File: src/rtl/mem_port_arbiter.sv
// Two-port round-robin arbiter sharing one single-outstanding memory port
// between the instruction- and data-cache controllers.
// Optional memory timeout: define MEM_PORT_TIMEOUT_EN to add timeout_err and its counter.
module mem_port_arbiter #(
  parameter int ADDR_BITS      = 10,
  parameter int DATA_BITS      = 8,
  parameter int TIMEOUT_CYCLES = 255
) (
  input  logic                 clock,
  input  logic                 reset,
  // Port 0: instruction cache controller
  input  logic                 rd0,
  input  logic                 wr0,
  input  logic [ADDR_BITS-1:0] addr0,
  input  logic [DATA_BITS-1:0] wdata0,
  // Port 1: data cache controller
  input  logic                 rd1,
  input  logic                 wr1,
  input  logic [ADDR_BITS-1:0] addr1,
  input  logic [DATA_BITS-1:0] wdata1,
  output logic                 ready0,
  output logic                 ready1,
  output logic [DATA_BITS-1:0] rdata,
  // Memory side
  output logic                 mem_rd,
  output logic                 mem_wr,
  output logic [ADDR_BITS-1:0] mem_addr,
  output logic [DATA_BITS-1:0] mem_wdata,
  input  logic                 mem_ready,
  input  logic [DATA_BITS-1:0] mem_rdata,
`ifdef MEM_PORT_TIMEOUT_EN
  output logic                 timeout_err,
`endif
  output logic                 owner,
  output logic                 busy
);

  typedef enum logic [1:0] {
    S_IDLE    = 2'd0,
    S_ISSUE   = 2'd1,
    S_RELEASE = 2'd2
  } state_e;

  state_e                state_q,     state_d;
  logic                  mem_rd_q,    mem_rd_d;
  logic                  mem_wr_q,    mem_wr_d;
  logic [ADDR_BITS-1:0]  mem_addr_q,  mem_addr_d;
  logic [DATA_BITS-1:0]  mem_wdata_q, mem_wdata_d;
  logic [DATA_BITS-1:0]  rdata_q,     rdata_d;
  logic                  ready0_q,    ready0_d;
  logic                  ready1_q,    ready1_d;
  logic                  busy_q,      busy_d;
  logic                  owner_q,     owner_d;
  logic                  last_q,      last_d;

`ifdef MEM_PORT_TIMEOUT_EN
  localparam int CNT_W = $clog2(TIMEOUT_CYCLES + 1);
  logic [CNT_W-1:0]      tmo_cnt_q,   tmo_cnt_d;
  logic                  tmo_err_q,   tmo_err_d;
`endif

  logic                  req0;
  logic                  req1;
  logic                  owner_req;
  logic                  grant_port;
  logic                  grant_rd;
  logic                  grant_wr;
  logic [ADDR_BITS-1:0]  grant_addr;
  logic [DATA_BITS-1:0]  grant_wdata;

  assign req0      = rd0 | wr0;
  assign req1      = rd1 | wr1;
  assign owner_req = owner_q ? req1 : req0;

  // Round-robin pick: on a tie the port not served last wins.
  always_comb begin
    if (req0 && req1) grant_port = ~last_q;
    else              grant_port = req1;
    grant_wr    = grant_port ? wr1    : wr0;
    grant_rd    = (grant_port ? rd1   : rd0) & ~grant_wr;
    grant_addr  = grant_port ? addr1  : addr0;
    grant_wdata = grant_port ? wdata1 : wdata0;
  end

  always_comb begin
    // NOTE: every _d gets its hold value first so no path through the case infers a latch.
    state_d     = state_q;
    mem_rd_d    = mem_rd_q;
    mem_wr_d    = mem_wr_q;
    mem_addr_d  = mem_addr_q;
    mem_wdata_d = mem_wdata_q;
    rdata_d     = rdata_q;
    ready0_d    = 1'b0;
    ready1_d    = 1'b0;
    busy_d      = busy_q;
    owner_d     = owner_q;
    last_d      = last_q;
`ifdef MEM_PORT_TIMEOUT_EN
    tmo_cnt_d   = tmo_cnt_q;
    tmo_err_d   = 1'b0;
`endif

    unique case (state_q)
      S_IDLE: begin
        if (req0 || req1) begin
          owner_d     = grant_port;
          busy_d      = 1'b1;
          mem_rd_d    = grant_rd;
          mem_wr_d    = grant_wr;
          mem_addr_d  = grant_addr;
          mem_wdata_d = grant_wdata;
`ifdef MEM_PORT_TIMEOUT_EN
          tmo_cnt_d   = '0;
`endif
          state_d     = S_ISSUE;
        end
      end

      S_ISSUE: begin
        if (mem_ready) begin
          mem_rd_d = 1'b0;
          mem_wr_d = 1'b0;
          if (mem_rd_q) rdata_d = mem_rdata;
          ready0_d = ~owner_q;
          ready1_d = owner_q;
          state_d  = S_RELEASE;
        end
`ifdef MEM_PORT_TIMEOUT_EN
        else if (tmo_cnt_q == CNT_W'(TIMEOUT_CYCLES - 1)) begin
          // Give up on the memory; rdata keeps its previous value.
          mem_rd_d  = 1'b0;
          mem_wr_d  = 1'b0;
          ready0_d  = ~owner_q;
          ready1_d  = owner_q;
          tmo_err_d = 1'b1;
          state_d   = S_RELEASE;
        end else begin
          tmo_cnt_d = tmo_cnt_q + CNT_W'(1);
        end
`endif
      end

      S_RELEASE: begin
        // Hold the grant until the owner withdraws its request.
        if (!owner_req) begin
          last_d  = owner_q;
          busy_d  = 1'b0;
          state_d = S_IDLE;
        end
      end

      default: state_d = S_IDLE;
    endcase
  end

  always_ff @(posedge clock or posedge reset) begin
    if (reset) begin
      state_q     <= S_IDLE;
      mem_rd_q    <= 1'b0;
      mem_wr_q    <= 1'b0;
      mem_addr_q  <= '0;
      mem_wdata_q <= '0;
      rdata_q     <= '0;
      ready0_q    <= 1'b0;
      ready1_q    <= 1'b0;
      busy_q      <= 1'b0;
      owner_q     <= 1'b0;
      last_q      <= 1'b1;
`ifdef MEM_PORT_TIMEOUT_EN
      tmo_cnt_q   <= '0;
      tmo_err_q   <= 1'b0;
`endif
    end else begin
      // NOTE: non-blocking so every register samples the pre-edge value of its peers.
      state_q     <= state_d;
      mem_rd_q    <= mem_rd_d;
      mem_wr_q    <= mem_wr_d;
      mem_addr_q  <= mem_addr_d;
      mem_wdata_q <= mem_wdata_d;
      rdata_q     <= rdata_d;
      ready0_q    <= ready0_d;
      ready1_q    <= ready1_d;
      busy_q      <= busy_d;
      owner_q     <= owner_d;
      last_q      <= last_d;
`ifdef MEM_PORT_TIMEOUT_EN
      tmo_cnt_q   <= tmo_cnt_d;
      tmo_err_q   <= tmo_err_d;
`endif
    end
  end

  assign mem_rd    = mem_rd_q;
  assign mem_wr    = mem_wr_q;
  assign mem_addr  = mem_addr_q;
  assign mem_wdata = mem_wdata_q;
  assign rdata     = rdata_q;
  assign ready0    = ready0_q;
  assign ready1    = ready1_q;
  assign busy      = busy_q;
  assign owner     = owner_q;
`ifdef MEM_PORT_TIMEOUT_EN
  assign timeout_err = tmo_err_q;
`endif

endmodule

File: config.mk
export PLATFORM = ihp-sg13g2
export DESIGN_NAME = mem_port_arbiter
export DESIGN_NICKNAME = d
export VERILOG_FILES = /design/src/rtl/mem_port_arbiter.sv
export SDC_FILE = /design/constraint.sdc
export NUM_CORES = 1
export LEC_CHECK = 0
export ABC_AREA = 1
export BUFFER_PORTS_ARGS = -buffer_cell sg13g2_buf_2
export CORE_MARGIN = 35
export CORE_UTILIZATION = 48
export CTS_BUF_LIST = sg13g2_buf_8
export DETAILED_ROUTE_END_ITERATION = 8
export PLACE_DENSITY = 0.79
export SETUP_SLACK_MARGIN = 0.02
export SLEW_MARGIN = 15
export SYNTH_ARGS = -nofsm -noshare
export SYNTH_HDL_FRONTEND = slang
export SYNTH_SLANG_ARGS = --single-unit
export TNS_END_PERCENT = 100
File: constraint.sdc
create_clock -name clock -period 1.3 [get_ports clock]
set_clock_uncertainty 0.15 [all_clocks]
set_input_delay 0.13 -clock clock [delete_from_list [all_inputs] [get_ports clock]]
set_output_delay 0.13 -clock clock [all_outputs]
set_load 0.05 [all_outputs]
File: ihp-sg13g2_excerpts/config.mk
# Some lines of ihp-sg13g2/config.mk
# A value set with ?= is a default, which the design's own settings replace.
export DONT_USE_CELLS += \
sg13g2_lgcp_1 \
sg13g2_sighold \
sg13g2_slgcp_1 \
sg13g2_dfrbp_2
export IO_PLACER_V ?= Metal2
export IO_PLACER_H ?= Metal3
export MIN_ROUTING_LAYER    ?= Metal2
export MAX_ROUTING_LAYER    ?= Metal5
File: ihp-sg13g2_excerpts/tech.lef
# Some lines of ihp-sg13g2/lef/sg13g2_tech.lef
LAYER Metal2
  TYPE ROUTING ;
  DIRECTION VERTICAL ;
  PITCH 0.48 ;
  WIDTH 0.20 ;
END Metal2
LAYER Metal3
  TYPE ROUTING ;
  DIRECTION HORIZONTAL ;
  PITCH 0.42 ;
  WIDTH 0.20 ;
END Metal3
LAYER Metal4
  TYPE ROUTING ;
  DIRECTION VERTICAL ;
  PITCH 0.48 ;
  WIDTH 0.20 ;
END Metal4
LAYER Metal5
  TYPE ROUTING ;
  DIRECTION HORIZONTAL ;
  PITCH 0.42 ;
  WIDTH 0.20 ;
END Metal5
# Some lines of ihp-sg13g2/lef/sg13g2_stdcell.lef
SITE CoreSite
  CLASS CORE ;
  SIZE 0.48 BY 3.78 ;
END CoreSite
File: ihp-sg13g2_excerpts/setRC.tcl
# Some lines of ihp-sg13g2/setRC.tcl
# Resistance in kohm and capacitance in pF, per um of wire. Final timing uses extracted values instead.
set_layer_rc -layer Metal2 -resistance 2.53519E-03 -capacitance 1.69121E-04
set_layer_rc -layer Metal3 -resistance 1.54329E-03 -capacitance 1.82832E-04
set_layer_rc -layer Metal4 -resistance 6.31424E-04 -capacitance 1.66454E-04
set_layer_rc -layer Metal5 -resistance 6.84051E-04 -capacitance 8.57431E-05
set_wire_rc -signal -resistance 2.07259E-03 -capacitance 1.73072E-04
set_wire_rc -clock -resistance 2.48603E-03 -capacitance 1.44812E-04
File: ihp-sg13g2_excerpts/cells.lib
/* Parts of the Liberty data used for synthesis and timing (excerpt, values as in the source). It
   holds, for a selection of cell families, the type with the most instances after synthesis of run
   1. It also covers part of the worst setup path after synthesis of run 1. Delay tables are given
   for some arcs of that path. The other tables are samples, cut to their first index points.
   Everything else is left out. */
/* ihp-sg13g2/lib/sg13g2_stdcell_typ_1p20V_25C.lib */
library (sg13g2_stdcell_typ_1p20V_25C) {
  delay_model : table_lookup;
  capacitive_load_unit (1,pf);
  leakage_power_unit : "1pW";
  time_unit : "1ns";
  voltage_unit : "1V";
  nom_temperature : 25;
  nom_voltage : 1.2;
  operating_conditions (sg13g2_stdcell_typ_1p20V_25C) {
    process : 1;
    temperature : 25;
    voltage : 1.2;
  }
  power_lut_template (POWER_7x7ds1) {
    variable_1 : input_transition_time;
    variable_2 : total_output_net_capacitance;
  }
  lu_table_template (TIMING_DELAY_7x7ds1) {
    variable_1 : input_net_transition;
    variable_2 : total_output_net_capacitance;
  }
  power_lut_template (passive_POWER_7x1ds1) {
    variable_1 : input_transition_time;
  }
  cell (sg13g2_dfrbpq_1) {
    area : 48.9888;
    cell_leakage_power : 510.516;
    pin (Q) {
      direction : "output";
      function : "IQ";
      max_capacitance : 0.3;
      timing () {
        related_pin : "CLK";
        timing_sense : non_unate;
        timing_type : rising_edge;
        cell_rise (TIMING_DELAY_7x7ds1) {
          index_1 ("0.0186, 0.0966, 0.174, 0.3294, 0.6408, 1.263, 2.5074");
          index_2 ("0.001, 0.0234, 0.039, 0.0648, 0.108, 0.18, 0.3");
          values ( \
            "0.156312, 0.221556, 0.264872, 0.336742, 0.456284, 0.655461, 0.98727", \
            "0.193883, 0.259702, 0.303134, 0.374646, 0.494267, 0.693571, 1.02603", \
            "0.219552, 0.28525, 0.328671, 0.400172, 0.519756, 0.718981, 1.05283", \
            "0.258003, 0.323679, 0.367198, 0.438686, 0.558207, 0.75734, 1.0894", \
            "0.313349, 0.378983, 0.422406, 0.494019, 0.613563, 0.812697, 1.14462", \
            "0.389671, 0.455303, 0.498808, 0.570266, 0.689911, 0.889149, 1.22102", \
            "0.492522, 0.55849, 0.601935, 0.673454, 0.793027, 0.992345, 1.32417" \
          );
        }
      }
    }
    pin (CLK) {
      direction : "input";
      capacitance : 0.00276968;
      internal_power () {
        rise_power (passive_POWER_7x1ds1) {
          index_1 ("0.0186, 0.0966");
          values ( \
            "0.0110468, 0.0106605" \
          );
        }
      }
    }
    pin (D) {
      direction : "input";
      capacitance : 0.00141962;
    }
    pin (RESET_B) {
      direction : "input";
      capacitance : 0.00508666;
    }
    ff (IQ,IQN) {
      clear : "RESET_B'";
      clocked_on : "CLK";
      next_state : "D";
    }
  }
  cell (sg13g2_inv_1) {
    area : 5.4432;
    cell_leakage_power : 63.0032;
    pin (Y) {
      direction : "output";
      function : "!(A)";
      max_capacitance : 0.3;
    }
    pin (A) {
      direction : "input";
      capacitance : 0.00286745;
    }
  }
  cell (sg13g2_mux2_1) {
    area : 18.144;
    cell_leakage_power : 246.339;
    pin (X) {
      direction : "output";
      function : "(!S*A0)+(S*A1)";
      max_capacitance : 0.3;
    }
    pin (A0) {
      direction : "input";
      capacitance : 0.00278055;
    }
    pin (A1) {
      direction : "input";
      capacitance : 0.00288461;
    }
    pin (S) {
      direction : "input";
      capacitance : 0.00505031;
    }
  }
  cell (sg13g2_nand2_1) {
    area : 7.2576;
    cell_leakage_power : 81.2456;
    pin (Y) {
      direction : "output";
      function : "!(A*B)";
      max_capacitance : 0.3;
      timing () {
        related_pin : "A";
        timing_sense : negative_unate;
        timing_type : combinational;
        cell_fall (TIMING_DELAY_7x7ds1) {
          index_1 ("0.0186, 0.0966, 0.174, 0.3294, 0.6408, 1.263, 2.5074");
          index_2 ("0.001, 0.0234, 0.039, 0.0648, 0.108, 0.18, 0.3");
          values ( \
            "0.0301493, 0.124142, 0.187883, 0.29313, 0.469409, 0.762919, 1.25192", \
            "0.0529312, 0.165599, 0.230177, 0.335584, 0.511926, 0.805905, 1.2946", \
            "0.0657727, 0.201198, 0.27019, 0.377409, 0.55381, 0.84744, 1.33675", \
            "0.083334, 0.257155, 0.338092, 0.455491, 0.636576, 0.930417, 1.41947", \
            "0.108238, 0.339725, 0.442995, 0.58445, 0.789091, 1.09727, 1.58804", \
            "0.142924, 0.458353, 0.594399, 0.778627, 1.03151, 1.38982, 1.91688", \
            "0.191579, 0.617376, 0.80621, 1.05328, 1.38733, 1.84044, 2.47157" \
          );
        }
      }
      internal_power () {
        related_pin : "B";
        rise_power (POWER_7x7ds1) {
          index_1 ("0.0186, 0.0966");
          index_2 ("0.001, 0.0234, 0.039");
          values ( \
            "0.00191815, 0.00206323, 0.00203896", \
            "0.00176814, 0.00192937, 0.00193448" \
          );
        }
      }
    }
    pin (A) {
      direction : "input";
      capacitance : 0.00288593;
    }
    pin (B) {
      direction : "input";
      capacitance : 0.00297812;
    }
  }
  cell (sg13g2_nor2b_1) {
    area : 9.072;
    cell_leakage_power : 130.258;
    pin (Y) {
      direction : "output";
      function : "!(A+!B_N)";
      max_capacitance : 0.3;
    }
    pin (A) {
      direction : "input";
      capacitance : 0.00292348;
    }
    pin (B_N) {
      direction : "input";
      capacitance : 0.00226593;
    }
  }
}
# The excerpt's cells in the synthesized netlist of run 1
synth_cell_usage:
  columns: ["cell", "count", "total_area_um2"]
  rows:
  - ["nand2_1", 61, 442.7]
  - ["dfrbpq_1", 35, 1714.6]
  - ["nor2b_1", 19, 172.4]
  - ["mux2_1", 9, 163.3]
  - ["inv_1", 8, 43.5]
  - ["other types (15)", 70, 796.5]
  - ["all cells", 202, 3333.1]

# Slew, load and delay along the worst setup path after synthesis of run 1
# No wires, ideal clock.
synth_launch:
  kind: "reg2reg"
  launch_clock_arrival_ns: 0.0000
synth_arcs:
  columns: ["cell", "pins", "edge_in_out", "input_slew_ns", "load_cap_pF", "cell_delay_ns", "out_arrival_ns"]
  rows:
  - ["dfrbpq_1", "CLK -> Q", "rise -> rise", 0.0000, 0.0640, 0.3256, 0.3256]
  - ["mux2_1", "S -> X", "rise -> fall", 0.2660, 0.0088, 0.2344, 0.5600]
  - ["nand2_1", "A -> Y", "fall -> rise", 0.0518, 0.0059, 0.0475, 0.6075]
  - ["nand2_1", "A -> Y", "rise -> fall", 0.0418, 0.0028, 0.0451, 0.6527]
  - ["nand2_1", "A -> Y", "fall -> rise", 0.0536, 0.0014, 0.0335, 0.6862]
synth_capture:
  arrival_time_ns: 0.6862
  required_ns: 1.0332
  setup_slack_ns: 0.3470

==> results of run 1 <==
[sequential cells by signal, summed over array words and instances (netlist names)]
name       flops
last_q         1
mem_wr         1
ready1         1
owner          1
mem_addr      10
mem_rd         1
rdata          8
busy           1
ready0         1
state_q        2
mem_wdata      8
[what timing repair did]
action	CTS	global route
hold endpoints to repair	3	1
setup endpoints to repair	0	0
hold buffers	3	1
[cell families after synthesis]
logic type	share of synthesized area
AO/OA/AOI/OAI	0.0207
buffers and inverters	0.0740
flip-flops	0.514
multiplexers	0.0490
AND/OR/NAND/NOR	0.342
[area by class of cell]
cell class	instances	area [um^2]
Clock inverter	5	27.2
Multi-Input combinational cell	147	1370
Timing Repair Buffer	105	949
Inverter	10	58.1
Fill cell	325	2260
Sequential cell	35	1710
Clock buffer	9	212
[metrics by stage]
stage	cell area, um^2	hold slack [ns]
final	4330	0.0107
after floorplan	3330	0.0611
after detailed placement	4030	0.131
after CTS	4320	0.00526
after global routing	4330	0.00191
after global placement	4030	0.129
[cell usage in the layout, fill, tap and decap left out, drive strengths merged]
cell type / netlist / routed
inv: 10 / 15
nand3: 2 / 2
nand2b: 19 / 19
o21ai: 3 / 3
dlygate4sd3: 0 / 4
nor2b: 21 / 21
nand2: 64 / 64
dfrbpq: 35 / 35
mux2: 9 / 9
nor2: 7 / 7
a21oi: 4 / 4
nor3: 18 / 18
buf: 10 / 110
[routing by layer]
metal   global-route usage  vias up  part of all wire  wire, um
Metal1                   -      878                 -         -
Metal3              0.0710       20              0.39      3320
Metal2               0.129      676              0.60      5150
Metal5                   0        -                 0         0
Metal4                   0        0             0.010        87
[worst max path at each step]
| stage | start | to | slack, ns |
|---|---|---|---|
| 3_5_place_dp | rd1 | mem_addr[9] | 0.15 |
| 4_1_cts | last_q | mem_addr[9] | 0.19 |
| 2_1_floorplan | reset | busy | 0.20 |
| 6_report | last_q | mem_addr[9] | 0.18 |
| 3_3_place_gp | wr1 | mem_addr[3] | 0.20 |
| 5_1_grt | last_q | mem_addr[9] | 0.1 |
[power breakdown]
part | switching (mW) | internal, mW
clock | 0.291 | 0.518
combinational | 1.45 | 0.744
sequential | 0.174 | 2.18
[cells in the mapped netlist]
cell	instances
nand2_1	61
dfrbpq_1	35
nor2b_1	19
nor3_1	18
nand2b_2	10
mux2_1	9
nand2b_1	9
inv_1	8
buf_8	6
nor2_1	5
a21oi_1	3
nand2_2	3
o21ai_1	3
buf_2	2
buf_4	2
inv_2	2
nand3_1	2
nor2_2	2
nor2b_2	2
a21oi_2	1
[critical path: stages (launching register included)]
cell and delay, ns:
dfrbpq_1 0.17, inv_1 0.03, nor2b_2 0.17, inv_1 0.07
nand2b_2 0.06, buf_1 0.16, nand2b_1 0.09, nand2_1 0.05
nand2_1 0.05
==> metrics.yaml, run 1 <==
status: "finished clean"
cp.required_ns: 1.20
numPortBuffers: 82
dr.pass1.iters: 4
clock_latency_ns: 0.17
setup_violations: 0
yosys_warnings: 1
clockRootBuffer: "buf_8"
numCtsBuffers: 9
area_growth_pct: 30.0
synthDistinctLibCells: 20
syn_nets: 253
netlist_area_um2: 3330
postCtsSetupBuffers: 0
viasPerCell: 5.06
fmax_mhz: 893
grt_use_total: 0.0485
drtIter0Drc: 62
cts_max_path_buffers: 2
grt_pass1_vias: 1666
pin_count: 83
period_share: 0.861
p_total_mw: 5.36
cts.sinks: 35
critPathArrivalTime_ns: 1.02
dpl_worst_slack_ns: 0.153
dieArea_um2: 23500
coreArea_um2: 6590
hold_viol: 0
synth_top_area_share: 0.514
gp_congestion: 0.516
layout_min_cycle_time_ns: 1.12
die_x_um: 153
syn_inst: 202
fin_nets: 359
p_leak_nw: 174
drv_slew: 0
drt_wl_total_um: 8560
avgRoutedWirePerCell_um: 27.5
stdcell_count: 311
synth.area.top_cells: "dfrbpq_1 (51%), nand2_1 (13%), nor2b_1 (5.2%)"
hp-class: "in2reg"
cts_resized: 0
drc_errors: 0
cap_violations: 0
hold_path_end: "rdata[0]"
critPathKind: "reg2reg"
h-tree-depth: 3
setup.worst_path.start_class: "flop"
hold_start: "mem_rdata[0]"
worst_slack_ns: 0.180
rows: 21
vias: 1574
fin_util: 0.657
tightest_slew_ns: 0.218
dp_cells: 293
drv_fanout: 0
relSlewSlack: 0.913
final.setup.tns_ns: 0
drive_gt1_frac: 0.360
overflow: 0
grt_start_max_net_pins: 9
synth_seq_cells: 35
start_util: 0.506
n_antenna_cell: 0
cts_tree: "built"
num_tap_cells: 0
dieHeight_um: 153
grt_setup_unrepaired: "false"
r2r_cells: 8
synth_top_area_cell: "dfrbpq_1"
grt_pass1_wl_um: 12100
antenna_found_initial: 0
r2r-end: "mem_addr[9]"
worstSetupEndpointType: "flop"
ys_seq_area_frac: 0.514
clk_pin_slew_ns: 0.03
worstHoldPathCells: 2
ir_drop_mv: 16.6
reg2reg_from: "last_q"
path_max_fanout: 8
syn_area_per_cell_um2: 16.5
drtAntennaViolNets: 0
hpwl_um: 7160
cellPowerDensity_nw_per_um2: 1240
rrSetupSlack_ns: 0.18
No activity file was read; power rests on OpenSTA's default activity.
==> inputs of run 2 (changes only) <==
--- a/config.mk
+++ b/config.mk
@@ -8,10 +8,10 @@
 export ABC_AREA = 1
 export BUFFER_PORTS_ARGS = -buffer_cell sg13g2_buf_2
 export CORE_MARGIN = 35
-export CORE_UTILIZATION = 48
+export CORE_UTILIZATION = 51
 export CTS_BUF_LIST = sg13g2_buf_8
 export DETAILED_ROUTE_END_ITERATION = 8
-export PLACE_DENSITY = 0.79
+export PLACE_DENSITY = 0.84
 export SETUP_SLACK_MARGIN = 0.02
 export SLEW_MARGIN = 15
 export SYNTH_ARGS = -nofsm -noshare
==> run 2 against run 1 <==
Compared with the run above: power is essentially flat; largest power group unchanged; critical path depth is the same; worst hold slack lost 0.0022 ns; clock power is essentially flat.
==> metrics.yaml, run 2 (same netlist as run 1, synthesis figures left out) <==
grt_pass1_wl_um: 12000
avgRoutedWirePerCell_um: 27.6
status: "finished clean"
numPortBuffers: 82
drv_fanout: 0
final.setup.tns_ns: 0
area_growth_pct: 29.3
drtIter0Drc: 88
grt_pass1_vias: 1652
drive_gt1_frac: 0.362
rows: 20
setup.worst_path.start_class: "flop"
dieArea_um2: 22800
grt_setup_unrepaired: "false"
clockRootBuffer: "buf_8"
final_area_um2: 4310
overflow: 0
coreArea_um2: 6100
clock_latency_ns: 0.17
tightest_slew_ns: 0.200
cap_violations: 0
drt_wl_total_um: 8520
start_util: 0.547
clk_pin_slew_ns: 0.03
pin_count: 83
num_tap_cells: 0
cts_resized: 0
cts_tree: "built"
ir_drop_mv: 13.3
gp_congestion: 0.526
grt_use_total: 0.0505
postCtsSetupBuffers: 0
antenna_found_initial: 0
drtAntennaViolNets: 0
dieHeight_um: 151
final_cell_mix: "buf_2 (83), nand2_1 (61), dfrbpq_1 (35)"
path_max_fanout: 7
cts.sinks: 35
postPlaceCellArea_um2: 4020
h-tree-depth: 3
hold_viol: 0
hp-class: "in2reg"
relSlewSlack: 0.920
largest_reg_flops: 10
n_antenna_cell: 0
die_x_um: 151
grt_start_max_net_pins: 9
vias: 1536
cp.required_ns: 1.20
cts_max_path_buffers: 2
layout_min_cycle_time_ns: 1.16
numCtsBuffers: 9
drc_errors: 0
cellPowerDensity_nw_per_um2: 1240
drv_slew: 0
critPathKind: "reg2reg"
period_share: 0.893
mostFrequentLayoutCell: "buf_2"
dr.pass1.iters: 4
setup_violations: 0
hpwl_um: 7070
fmax_mhz: 861
viasPerCell: 4.97
p_leak_nw: 141
fin_nets: 357
critPathArrivalTime_ns: 1.06
worstSetupEndpointType: "flop"
## run 2: changes by cell type in the layout (fill, tap and decap cells not counted)
cell and delta:
buf_1 -1, dlygate4sd3_1 -1
## run 2: final timing paths
kind,start,to,slack (ns),cells past startpoint
worst min-delay path,mem_rdata[5],rdata[5],0.008,2
worst max register to register,last_q,mem_addr[2],0.14,8
max in group asynchronous,reset,mem_wdata[7],0.58,3
min in group asynchronous,reset,mem_rd,0.15,2
worst min register to register,last_q,last_q,0.14,2
worst max-delay path,last_q,mem_addr[2],0.14,8
## run 2: area by class of cell
type                    count  area [um^2]
fillers                   308         1790
flip-flops and latches     35         1710
multi-input cells         147         1370
repair buffers            103          925
clock buffers               9          212
inverters                  10         58.1
clock inverters             5         27.2
## run 2: power breakdown
| group | internal [mW] | switching (mW) | total [mW] |
|---|---|---|---|
| clock network | 0.519 | 0.293 | 0.812 |
| registers | 2.18 | 0.174 | 2.35 |
| logic | 0.743 | 1.45 | 2.19 |
## run 2: routing by layer
| layer | track usage | wire (um) | vias to the layer above |
|---|---|---|---|
| Metal2 | 0.138 | 5250 | 648 |
| Metal1 | - | - | 872 |
| Metal5 | 0 | 0 | - |
| Metal4 | 0 | 90 | 0 |
| Metal3 | 0.0710 | 3180 | 16 |
## run 2: through the flow
| stage | cells | setup WS (ns) | power [mW] | hold slack [ns] | utilization |
|---|---|---|---|---|---|
| finish | 309 | 0.139 | 5.36 | 0.00848 | 0.707 |
| global route | 309 | 0.0668 | 5.65 | 0.000573 | 0.707 |
| CTS | 308 | 0.143 | 5.42 | 0.000550 | 0.704 |
| detailed placement | 292 | 0.149 | 4.59 | 0.130 | 0.660 |
| global placement | 292 | 0.187 | 4.54 | 0.126 | 0.660 |
| floorplan | 202 | 0.205 | 4.03 | 0.0611 | - |
## run 2: worst max-delay path: stages, from the launching register on
cell and delay (ns):
dfrbpq_1 0.17, inv_1 0.04, nor2b_2 0.17, inv_1 0.07, nand2b_2 0.07, buf_1 0.20
nand2b_1 0.09, nand2_1 0.05, nand2_1 0.04
## run 2: what timing repair did
item	4_1_cts	5_1_grt
hold buffers	2	1
endpoints found under the setup margin	0	0
endpoints found under the hold margin	2	1
==> inputs of run 3 (changes only) <==
--- a/config.mk
+++ b/config.mk
@@ -7,6 +7,7 @@
 export LEC_CHECK = 0
 export ABC_AREA = 1
 export BUFFER_PORTS_ARGS = -buffer_cell sg13g2_buf_2
+export CORE_ASPECT_RATIO = 1.25
 export CORE_MARGIN = 35
 export CORE_UTILIZATION = 51
 export CTS_BUF_LIST = sg13g2_buf_8
==> run 3 against run 2 <==
Compared with the run above: utilization down 1.4 points; cell area up 0.67%; flip-flop and latch count unchanged; largest power group unchanged; sequential share of layout area down 0.27 points; clock-buffer cell count unchanged; power up 0.49%; worst setup slack better by 0.033 ns; highest routed layer unchanged; via count up 3.6%; fmax up 2.9%.
==> metrics.yaml, run 3 (same netlist as run 1, synthesis figures left out) <==
status: "finished clean"
period_share: 0.868
numPortBuffers: 82
hp-class: "in2reg"
num_tap_cells: 0
start_util: 0.532
grt_setup_unrepaired: "false"
multi_input_area_um2: 1370
layout_min_cycle_time_ns: 1.13
cap_violations: 0
postCtsSetupBuffers: 0
cts_max_path_buffers: 2
coreArea_um2: 6260
drtAntennaViolNets: 0
cellPowerDensity_nw_per_um2: 1240
final.setup.tns_ns: 0
r2r-end: "mem_addr[3]"
rrSetupSlack_ns: 0.17
grt_pass1_vias: 1603
grt_use_total: 0.0515
dieArea_um2: 22800
ir_drop_mv: 12.2
p_total_mw: 5.38
n_antenna_cell: 0
avgRoutedWirePerCell_um: 27.7
hpwl_um: 7290
worst_slack_ns: 0.172
drtIter0Drc: 75
worstHoldPathCells: 2
mostFrequentLayoutCell: "buf_2"
vias: 1592
hold_start: "mem_rdata[5]"
clk_pin_slew_ns: 0.03
r2r_cells: 8
cp.required_ns: 1.20
gp_congestion: 0.557
hold_viol: 0
grt_pass1_wl_um: 12100
setup.worst_path.start_class: "flop"
overflow: 0
relSlewSlack: 0.910
setup_violations: 0
crit_slowest_cell: "dfrbpq_1"
die_x_um: 142
drive_gt1_frac: 0.370
drt_wl_total_um: 8600
fin_nets: 359
dpl_worst_slack_ns: 0.141
critPathKind: "reg2reg"
dr.pass1.iters: 4
rows: 23
reg2reg_from: "last_q"
crit_chain: "inv_1 -> nor2b_2 -> buf_1 -> buf_2 -> nor3_1 -> nor2b_1 -> nand2_1 -> nand2_1"
cts_tree: "built"
cp_slowest_stage_delay_ns: 0.17
drv_fanout: 0
dieHeight_um: 160
tightest_slew_ns: 0.225
cts.sinks: 35
antenna_found_initial: 0
pin_count: 83
critPathArrivalTime_ns: 1.03
drc_errors: 0
path_max_fanout: 8
p_leak_nw: 152
grt_start_max_net_pins: 9
h-tree-depth: 3
worstSetupEndpointType: "flop"
viasPerCell: 5.12
fmax_mhz: 886
n_fill_cell: 308
clockRootBuffer: "buf_8"
area_growth_pct: 30.2
numCtsBuffers: 9
hold_path_end: "rdata[5]"
cp_common_cell: "nand2_1"
largest_reg_flops: 10
drv_slew: 0
clock_latency_ns: 0.17
final_cell_mix: "buf_2 (86), nand2_1 (61), dfrbpq_1 (35)"
seq_area_um2: 1710
==> run 3: repair_timing <==
action                                 CTS  global route
hold buffers                             3             1
endpoints found under the hold margin    3             1
gates resized for setup                  0             0
==> run 3: how the worst max path moves through the flow <==
| stage | from | end | slack (ns) | cells past startpoint |
|---|---|---|---|---|
| after floorplan | reset | busy | 0.20 | 1 |
| after global placement | rd1 | mem_rd | 0.18 | 7 |
| after detailed placement | rd1 | mem_addr[4] | 0.14 | 7 |
| after CTS | state_q[0] | owner | 0.17 | 7 |
| after global routing | state_q[0] | owner | 0.07 | 7 |
| final | last_q | mem_addr[3] | 0.17 | 8 |
==> run 3: metal layers <==
layer | routed length (um) | GRT usage | share of wire
Metal2 | 4690 | 0.128 | 0.55
Metal5 | 0 | 0 | 0
Metal3 | 3840 | 0.0824 | 0.45
Metal4 | 69 | 0 | 0.0080
==> run 3: power breakdown <==
group          internal (mW)  switching, mW
sequential              2.18          0.170
clock                  0.518          0.298
combinational          0.754           1.46
==> run 3: critical path, delay by kind of cell, from the launching register on <==
family,cells,cell delay [ns]
buffers and inverters,3,0.34
and+or+nand+nor,5,0.35
DFF,1,0.17
==> run 3: per-stage QoR <==
| stage | util | instances | hold WS (ns) | area (um^2) |
|---|---|---|---|---|
| after global routing | 0.693 | 311 | 0.000852 | 4340 |
| final | 0.693 | 311 | 0.0104 | 4340 |
| after global placement | 0.644 | 293 | 0.130 | 4030 |
| after detailed placement | 0.644 | 293 | 0.133 | 4030 |
| after CTS | 0.690 | 310 | 0.00195 | 4320 |
| after floorplan | - | 202 | 0.0611 | 3330 |
==> run 3: final cells by class <==
type,instances,share of cell area
inverter,10,0.0134
multi-input combinational,147,0.316
sequential,35,0.395
clock buffer,9,0.0489
timing repair buffer,105,0.220
clock inverter,5,0.00627
